File: src/rtl/wb_cmd_master.sv
// Wishbone classic single-transfer initiator.
// Takes one read/write command over a valid/ready port, runs one Wishbone
// cycle for it, and returns read data or a timeout error over a valid/ready
// response port. Only one transaction is ever outstanding.
module wb_cmd_master #(
  parameter int AW      = 32,
  parameter int DW      = 32,
  parameter int TIMEOUT = 255,
  parameter int TW      = 8
) (
  input  logic            wb_clk_i,
  input  logic            wb_rst_i,
  // command port
  input  logic            cmd_valid,
  output logic            cmd_ready,
  input  logic            cmd_we,
  input  logic [AW-1:0]   cmd_adr,
  input  logic [DW-1:0]   cmd_dat,
  input  logic [DW/8-1:0] cmd_sel,
  // response port
  output logic            rsp_valid,
  input  logic            rsp_ready,
  output logic [DW-1:0]   rsp_dat,
  output logic            rsp_err,
  output logic            busy,
  // Wishbone master side
  output logic            wbm_cyc_o,
  output logic            wbm_stb_o,
  output logic            wbm_we_o,
  output logic [AW-1:0]   wbm_adr_o,
  output logic [DW-1:0]   wbm_dat_o,
  output logic [DW/8-1:0] wbm_sel_o,
  input  logic [DW-1:0]   wbm_dat_i,
  input  logic            wbm_ack_i
);

  localparam logic [1:0] S_IDLE = 2'd0;
  localparam logic [1:0] S_BUS  = 2'd1;
  localparam logic [1:0] S_RESP = 2'd2;

  // Counter value seen in the last permitted strobe cycle. Only meaningful
  // when TIMEOUT is non-zero; the wrap for TIMEOUT=0 is masked below.
  localparam logic [TW-1:0] TO_LAST = TW'(TIMEOUT - 1);

  logic [1:0]      r_state;
  logic            r_cyc;
  logic            r_we;
  logic [AW-1:0]   r_adr;
  logic [DW-1:0]   r_dat;
  logic [DW/8-1:0] r_sel;
  logic [TW-1:0]   r_cnt;
  logic            r_rsp_valid;
  logic [DW-1:0]   r_rsp_dat;
  logic            r_rsp_err;
  logic            w_timeout_hit;

  // Abort when the counter reaches the last allowed strobe cycle; an ack in
  // that same cycle is checked first and therefore wins.
  assign w_timeout_hit = (TIMEOUT != 0) && (r_cnt == TO_LAST);

  assign cmd_ready = (r_state == S_IDLE);
  assign busy      = (r_state != S_IDLE);
  assign wbm_cyc_o = r_cyc;
  assign wbm_stb_o = r_cyc;
  assign wbm_we_o  = r_we;
  assign wbm_adr_o = r_adr;
  assign wbm_dat_o = r_dat;
  assign wbm_sel_o = r_sel;
  assign rsp_valid = r_rsp_valid;
  assign rsp_dat   = r_rsp_dat;
  assign rsp_err   = r_rsp_err;

  // Command / bus / response state machine; reset drops any in-flight cycle.
  always_ff @(posedge wb_clk_i) begin
    if (wb_rst_i) begin
      r_state     <= S_IDLE;
      r_cyc       <= 1'b0;
      r_we        <= 1'b0;
      r_adr       <= '0;
      r_dat       <= '0;
      r_sel       <= '0;
      r_cnt       <= '0;
      r_rsp_valid <= 1'b0;
      r_rsp_dat   <= '0;
      r_rsp_err   <= 1'b0;
    end else begin
      case (r_state)
        S_IDLE: begin
          if (cmd_valid) begin
            r_we    <= cmd_we;
            r_adr   <= cmd_adr;
            r_dat   <= cmd_dat;
            r_sel   <= cmd_sel;
            r_cyc   <= 1'b1;
            r_cnt   <= '0;
            r_state <= S_BUS;
          end
        end
        S_BUS: begin
          if (wbm_ack_i) begin
            r_cyc       <= 1'b0;
            r_rsp_dat   <= r_we ? '0 : wbm_dat_i;
            r_rsp_err   <= 1'b0;
            r_rsp_valid <= 1'b1;
            r_state     <= S_RESP;
          end else if (w_timeout_hit) begin
            r_cyc       <= 1'b0;
            r_rsp_dat   <= '0;
            r_rsp_err   <= 1'b1;
            r_rsp_valid <= 1'b1;
            r_state     <= S_RESP;
          end else begin
            r_cnt <= r_cnt + 1'b1;
          end
        end
        S_RESP: begin
          if (rsp_ready) begin
            r_rsp_valid <= 1'b0;
            r_state     <= S_IDLE;
          end
        end
        default: begin
          r_cyc   <= 1'b0;
          r_state <= S_IDLE;
        end
      endcase
    end
  end

endmodule

File: config.mk
export PLATFORM = ihp-sg13g2
export DESIGN_NAME = wb_cmd_master
export DESIGN_NICKNAME = d
export VERILOG_FILES = /design/src/rtl/wb_cmd_master.sv
export SDC_FILE = /design/constraint.sdc
export NUM_CORES = 1
export LEC_CHECK = 0
export ABC_CLOCK_PERIOD_IN_PS = 1300
export BUFFER_PORTS_ARGS = -buffer_cell sg13g2_buf_2
export CORE_UTILIZATION = 25
export CTS_BUF_LIST = sg13g2_buf_4 sg13g2_buf_8
export CTS_CLUSTER_SIZE = 4
export DETAILED_ROUTE_END_ITERATION = 12
export PLACE_DENSITY_LB_ADDON = 0.08
export SLEW_MARGIN = 20
export SYNTH_ARGS = -nofsm -noshare
export SYNTH_HDL_FRONTEND = slang
export SYNTH_SLANG_ARGS = --single-unit
File: constraint.sdc
create_clock -name wb_clk_i -period 1.3 [get_ports wb_clk_i]
set_input_delay 0.13 -clock wb_clk_i [delete_from_list [all_inputs] [get_ports wb_clk_i]]
set_output_delay 0.13 -clock wb_clk_i [all_outputs]
set_load 0.05 [all_outputs]
---- Yosys cells after proc, flatten, opt, wreduce, memory -nomap -nowiden ----
Index checks and enable logic that the tools add are counted.
word-level totals
  register bits ........................... 114
  bits of input ports ..................... 106
  logic and storage cells ................. 52
operators by class
  $add $sub $neg .......................... 1
  bitwise gates (word level) .............. 1
  reductions and logical operators ........ 11
  multiplexer cells ....................... 21
  equality and inequality tests ........... 8
operators with widths
  cell                                           count
  2-to-1 mux 32 bit                              3
  2-to-1 mux 8 bit                               3
  case mux 8 bit (2 select lines)                1
  AND reduction 3 bit                            3
  adder 8 x 1 -> 8 bit, second input constant    1
  == test 8 bit, second input constant           1
  2-to-1 mux 2 bit                               4
  != test 2 bit, second input constant           4
  nonzero test 2 bit                             4
  2-to-1 mux 1 bit                               7
  case mux 2 bit (3 select lines)                1
  AND reduction 2 bit                            2
  AND reduction 4 bit                            1
  != test 3 bit, second input constant           1
  case mux 1 bit (3 select lines)                1
  == test 2 x 1 -> 1 bit, second input constant  1
  == test 2 bit, second input constant           1
  logical NOT 2 bit                              1
  case mux 1 bit (2 select lines)                1
  NOT 1 bit                                      1

---- Longest topological paths before layout ----
Gate-level depths: netlist of run 1.
  depth in word-level cells ............... 4
  gate-level depth with buffers ........... 7
  gate-level depth less buffers ........... 4

---- Worst setup path after synthesis of run 1 ----
OpenSTA, ideal clock, no wires.
  path type ............................... register -> register
  start ................................... register r_cnt[3]
  end ..................................... register r_rsp_err (netlist: rsp_err)
  setup time .............................. 0.138 ns
  period minus slack after synthesis ...... 1.144 ns
  stages on the path, launching flop included .. 8
  slack ................................... 0.156 ns
  buffers on the path ..................... 3
  data arrival time ....................... 1.006 ns
  path through ............................ dfrbpq_1 and4_1 buf_8 and4_2 o21ai_1 buf_8 buf_16 a221oi_1
between the ends
  longest elaborated chain between the ends .. 3
RTL lines
  element                               line  source
  from (decl)                           51    logic [TW-1:0] r_cnt;
  from (signal assigned)                113   r_cnt <= r_cnt + 1'b1;
  == test 8 bit                         59    assign w_timeout_hit = (TIMEOUT != 0) && (r_cnt == TO_LAST);
  nonzero test 2 bit (no source line)   --
  AND reduction 2 bit (no source line)  --
  to (signal assigned)                  85    r_rsp_err <= 1'b0;
  to (signal assigned)                  103   r_rsp_err <= 1'b0;
  to (signal assigned)                  109   r_rsp_err <= 1'b1;
  to (decl)                             54    logic r_rsp_err;
No other way between the ends.
A chain may end at the register's enable or synchronous reset.

---- Worst setup path after layout of run 1 ----
  start ................................... register r_cnt[4]
  end ..................................... register r_rsp_dat[18] (netlist: rsp_dat[18])
between the ends
  longest elaborated chain between the ends .. 3
RTL lines
  element                               line  source
  == test 8 bit                         59
  nonzero test 2 bit (no source line)   --
  AND reduction 2 bit (no source line)  --
  to (signal assigned)                  102   r_rsp_dat <= r_we ? '0 : wbm_dat_i;
  to (decl)                             53    logic [DW-1:0] r_rsp_dat;
No other way between the ends.

==> results of run 1 <==
[registers in the layout, indices dropped and copies added, names as in the netlist]
register   cells
wbm_cyc_o      1
wbm_dat_o     32
wbm_adr_o     32
r_cnt          8
rsp_valid      1
r_state        2
rsp_err        1
rsp_dat       32
wbm_sel_o      4
wbm_we_o       1
[power by group through the flow]
stage                     logic [mW]  registers (mW)  clock network, mW
after detailed placement        1.00            5.07                  0
after global placement         0.997            5.07                  0
after floorplan                0.379            5.32                  0
after global routing            1.22            5.05               4.40
after CTS                       1.13            5.04               4.19
final                           1.12            5.03               4.09
[area by class of cell]
cell class	instances	area [um^2]
Clock buffer	49	1156
Sequential cell	114	5585
Tie cell	114	827.4
Clock inverter	14	76.20
Multi-Input combinational cell	366	3440
Fill cell	2429	22940
Inverter	8	43.55
Timing Repair Buffer	347	3598
[worst paths after layout]
path              slack, ns  cells past startpoint             to
setup / recovery       0.12                      6    rsp_dat[18]
hold / removal         0.02                      3   wbm_sel_o[1]
setup reg to reg       0.12                      6    rsp_dat[18]
hold reg to reg        0.30                      2  wbm_adr_o[17]
[cell usage after synthesis (2+ instances only)]
library cell | number | area [um^2]
nand2_1 | 146 | 1060
dfrbpq_1 | 114 | 5585
a21oi_1 | 75 | 680.4
and2_1 | 35 | 317.5
nor2b_1 | 34 | 308.4
mux2_1 | 33 | 598.8
buf_1 | 23 | 166.9
buf_2 | 11 | 99.79
inv_1 | 8 | 43.55
o21ai_1 | 8 | 72.58
nor3_1 | 5 | 45.36
buf_16 | 4 | 181.4
nand3_1 | 4 | 36.29
nand4_1 | 4 | 43.55
a221oi_1 | 3 | 43.55
buf_8 | 3 | 70.76
nor4_1 | 3 | 32.66
xnor2_1 | 3 | 43.55
nand2b_1 | 2 | 18.14
[cell families after synthesis]
logic type | after synthesis | share of synthesized area
mux | 33 | 0.06231
other cells | 1 | 0.0007553
compound gates | 87 | 0.08421
buf+inv | 50 | 0.06005
xor+xnor | 3 | 0.004532
simple gates | 243 | 0.2069
flops | 114 | 0.5812
[through the flow]
stage	util	total power [mW]	hold slack, ns	area, um^2	setup WS, ns
finish	0.3910	10.24	0.01575	14730	0.1250
global route	0.3910	10.67	0.0004989	14730	0.02029
CTS	0.3905	10.35	0.001085	14710	0.08200
detailed placement	0.3290	6.074	0.2890	12390	-0.07471
global placement	0.3290	6.066	0.2850	12390	-0.05965
floorplan	-	5.701	0.2358	10430	0.1556
[tightest hold or removal path, cell delays in order]
cell	delay [ns]
buf_2	0.06
nand2_1	0.04
a21oi_1	0.05
[layer usage]
layer | vias up | GRT usage | part of all wire
Metal1 | 2672 | - | -
Metal2 | 2116 | 0.1452 | 0.53
Metal3 | 17 | 0.1057 | 0.47
Metal4 | 0 | 0 | 0.0050
Metal5 | - | 0 | 0
[timing repair]
item	CTS	global route
endpoints found under the setup margin	32	3
pin swaps	1	0
hold buffers	65	1
setup buffers	1	0
resized for setup	0	1
endpoints found under the hold margin	65	1
==> impl_results.md, run 1 <==
- Status: finished with violations
- Failing checks: fanout limit
- Die height: roughly 230 um
- Max-fanout violation count: 1
- First-pass GRT wire length: ~38000 um
- Sequential share of power: 0.491
- Buf+Inv Stages, Crit Path: 2
- Required @ worst endpoint: roughly 1.5 ns
- Critical Path AT: between 1 and 1.5 ns
- Clk_skew: 0.004015 ns
- Total wire length: 24610 um
- Pins Over Slew Limit: 0
- Mapped Area: between 9000 and 10000 um^2
- CP endpoint kind: flop
- CP startpoint kind: flop
- R2R Path Start: r_cnt[4]
- Tightest Hold Check Type: primary input to flop
- Initial antenna violation count: 0
- Vias in the first global route: about 5400
- Fmax: around 850 MHz
- Critical path's top delay family: simple AND/OR/NAND/NOR gates
- Most common cell after layout, fill and taps aside: buf_2
- Sw Pwr: 2.038 mW
- Number of port buffers: approximately 210
- Pre-antenna DRT Iters: 4
- Combinational Power Share: 0.109
- Initial DRC count: ~190
- Num CTS Buffers: 49
- WS Path Type: flop to flop
- Power Density: just under 700 nW/um^2
- Fin cells: 1012
- Rows: 51
- Tcrit/Tclk final: 0.9039
- Max Cap Viol: 0
- CP max stage cell: dfrbpq_1
- Netlist cell types: 32
- Metal2 wire length: approximately 13000 um
- DP Cell Count: 882
- Actual slew at the worst max-slew pin: 0.2023 ns
- Core footprint: roughly 38000 um^2
- Launch point of the worst path: r_cnt[4]
- Worst slew margin: 0.9193
- Metal4 Routed Length: between 100 and 150 um
- RSZ-0062 raised after global routing: false
- Tap cells: 0
- Clock Power Share: 0.400
- Warnings from Yosys: 1
- CTS tree: done
- Share of layout cells above drive strength 1: 0.2757
- CTS root buf: buf_8
- WL Metal3: approximately 11000 um
- DIE AREA: 53380 um^2
- Net count, final: about 1100
- GP Congestion: roughly 0.56
- Gr usage total: 0.06180
- Switching fraction of total power: 0.1990
- Post-synthesis sequential area ratio: 0.5812
- Clock transition at path regs: roughly 0.020 ns
- Hold Path Origin: cmd_sel[1]
- Layout area overhead: 53.25%
- Cell Int Power: slightly above 8 mW
- Endpoints failing hold: 0
- Largest net degree at the start of global routing: 17
- I/O Pins: about 210
- Pleak: about 1500 nW
- Worst skew pair latency: around 0.3 ns
- DR vias/cell: about 4.7
- Remaining DRCs: 0
- Final setup fails: 0
- Vias: around 4800
- Total grt overflow: 0
- Yosys reg bits: ~110
- Period minus WS final: ~1.2 ns
- Ys flop type: dfrbpq_1
- Post-Synthesis Cells: 531
- Critical-path cell list: and4_1 -> and4_2 -> o21ai_1 -> buf_8 -> buf_1 -> mux2_1
- Starting density of the core: 0.2551
- Clk buf depth: 3
- Max VDD drop: between 9 and 10 mV
- WL/cell: about 24 um
- Avg Inst Size Synth: 18.10 um^2
- Die W: roughly 230 um
- Detailed Place HPWL: between 15000 and 20000 um
- Htree depth: 5
- Max incr delay on CP: about 0.2 ns
- Final TNS setup: 0 ns
- ANT nets after route: 0
- Commonest non-fill, non-tap cells in the layout: buf_2, nand2_1, dfrbpq_1, tiehi, a21oi_1
- Worst-path fanout max: 6
- # diodes: 0
- CTS Sinks: approximately 110
Note: power is estimated with default switching activity, not from simulation.
==> run 2, diff against run 1 <==
ABC_CLOCK_PERIOD_IN_PS = 1520   (was 1300)
CORE_MARGIN = 24   (was default)
clock period = 1.52 ns   (was 1.3 ns; I/O delays follow)
==> run 2 against run 1 <==
Against the previous run: the run still ends with fanout limit unresolved; sequential cell count did not move; cell count decreased by 5.2%; cell area shrank 5.7%; clock power fell by 15%; largest power group unchanged; sequential share of layout area up 2.3 points; clock skew about the same; critical endpoint is now rsp_dat[6]; non-clock buffer count down 53; hold slack better by 0.0080 ns; global-route usage decreased by 0.55 points.
==> impl_results.md, run 2 (synthesized netlist as in run 1, its figures left out) <==
- Status: finished with violations
- Failing checks: fanout limit
- Design Area, Final: 13890 um^2 (-5.7%)
- Rows: 51 (unchanged)
- Die height: 244.1 um (+5.6%)
- Commonest non-fill, non-tap cells in the layout: buf_2, nand2_1, dfrbpq_1, tiehi, a21oi_1
- Layout area overhead: 44.58%
- # diodes: 0 (unchanged)
- CP max stage cell: and4_1
- I/O Pins: 213 (unchanged)
- Max Cap Viol: 0 (unchanged)
- Initial DRC count: 172 (-11%)
- Clk_skew: 0.003846 ns (-0.0001692 ns)
- Max VDD drop: 10.94 mV (+12%)
- Critical path's top delay family: simple AND/OR/NAND/NOR gates
- Largest net degree at the start of global routing: 17 (unchanged)
- Final setup fails: 0 (unchanged)
- R2R Path Start: r_cnt[4]
- DIE AREA: 59560 um^2 (+12%)
- Final Util: 0.3680 (-0.02302)
- Most common cell after layout, fill and taps aside: buf_2
- CTS tree: done
- Filler cells: 2519 (+3.7%)
- Worst slew margin: 0.8796 (-0.03970)
- Actual slew at the worst max-slew pin: 0.3019 ns (+0.09956 ns)
- Remaining DRCs: 0 (unchanged)
- Starting density of the core: 0.2545 (-0.0006253)
- ANT nets after route: 0 (unchanged)
- Core footprint: 37750 um^2 (+0.25%)
- Fmax: 751.2 MHz (-12%)
- Total grt overflow: 0 (unchanged)
- Clock transition at path regs: 0.02 ns (about the same)
- Number of port buffers: 212 (unchanged)
- Share of layout cells above drive strength 1: 0.2878 (+0.01211)
- Tightest Hold Check Type: primary input to flop
- Initial antenna violation count: 0 (unchanged)
- Hold Path Origin: cmd_adr[0]
- Num CTS Buffers: 49 (unchanged)
- Clk buf depth: 3 (unchanged)
- Critical Path AT: 1.51 ns (+0.15 ns)
- Buf+Inv Stages, Crit Path: 2 (unchanged)
- Tcrit/Tclk final: 0.8758 (-0.02806)
- Power Density: 624.8 nW/um^2 (-10%)
- CTS root buf: buf_8
- Gr usage total: 0.05627 (-0.005532)
- Vias in the first global route: 5144 (-4.5%)
- Launch point of the worst path: r_cnt[4]
- Setup Fix Bufs, Post-CTS: 0 (-1)
- CTS Sinks: 114 (unchanged)
- Pins Over Slew Limit: 0 (unchanged)
- Pleak: 1554 nW (+2.2%)
- Total wire length: 25120 um (+2.1%)
- First-pass GRT wire length: 37070 um (-1.5%)
- Detailed Place HPWL: 20200 um (+5.4%)
- Pre-antenna DRT Iters: 4 (unchanged)
- Net count, final: 1053 (-4.8%)
- Post-cts gate resize count: 0 (unchanged)
- Endpoints failing hold: 0 (unchanged)
- Critical-path cell list: and4_1 -> and4_2 -> o21ai_1 -> buf_4 -> buf_1 -> mux2_1
- DR vias/cell: 4.853 (+2.2%)
- Period minus WS final: 1.331 ns (+0.1562 ns)
- Max-fanout violation count: 1 (unchanged)
- Required @ worst endpoint: 1.70 ns (+0.22 ns)
- WS Path Type: flop to flop
- WL/cell: 26.19 um (+7.7%)
- CP startpoint kind: flop
- DP Area: 12370 um^2 (-0.19%)
- Worst skew pair latency: 0.30 ns (about the same)
- Max incr delay on CP: 0.24 ns (+0.04 ns)
- RSZ-0062 raised after global routing: false
- Hold buffer count at cts: 13 (-80%)
- Tap cells: 0 (unchanged)
- GP Congestion: 0.5621 (+0.39%)
- Worst-path fanout max: 8 (+2)
- CP endpoint kind: flop
- Vias: 4654 (-3.1%)
- Final TNS setup: 0 ns (unchanged)
- Htree depth: 5 (unchanged)
- Die W: 244.1 um (+5.6%)
run 2: cell types whose count changed in the layout (fill, tap and decap cells not counted):
cell,previous run,this run
buf_8,52,53
buf_1,55,53
buf_4,5,1
dlygate4sd3_1,66,18
run 2: power by group:
group	switching (mW)	internal, mW
logic	0.565	0.324
clock network	1.11	2.38
registers	0.0504	4.25
total	1.72	6.96
run 2: final cells by class:
class	instances	area, um^2	share of cell area
repair buffers	294	2765	0.1990
tie cells	114	827.4	0.05955
flip-flops and latches	114	5585	0.4020
multi-input cells	366	3440	0.2476
clock inverters	14	76.20	0.005485
inverters	8	43.55	0.003134
clock buffers	49	1156	0.08319
run 2: through the flow:
step	power, mW	instances	hold slack (ns)	worst slack [ns]
4_1_cts	8.780	954	0.0002578	0.1763
5_1_grt	9.034	959	0.0002835	0.07693
2_1_floorplan	4.875	644	0.2578	0.3756
3_5_place_dp	5.210	878	0.2891	0.1894
3_3_place_gp	5.201	878	0.2861	0.2205
6_report	8.680	959	0.02376	0.1888
run 2: path summary, 6_finish.rpt:
path / end / slack, ns / cells after the start
worst max-delay path: rsp_dat[6] / 0.19 / 6
worst min-delay path: wbm_adr_o[0] / 0.02 / 3
worst max register to register: rsp_dat[6] / 0.19 / 6
worst min register to register: wbm_sel_o[1] / 0.29 / 2
run 2: layer usage:
layer | up-vias | GRT usage | part of all wire | wire (um)
Metal4 | 0 | 0 | 0.0056 | 141
Metal3 | 38 | 0.09484 | 0.47 | 11750
Metal5 | - | 0 | 0 | 0
Metal2 | 2052 | 0.1341 | 0.53 | 13230
Metal1 | 2564 | - | - | -
run 2: worst min-delay path, stage by stage:
cell and delay [ns]:
buf_2 0.06, nand2_1 0.03, a21oi_1 0.04
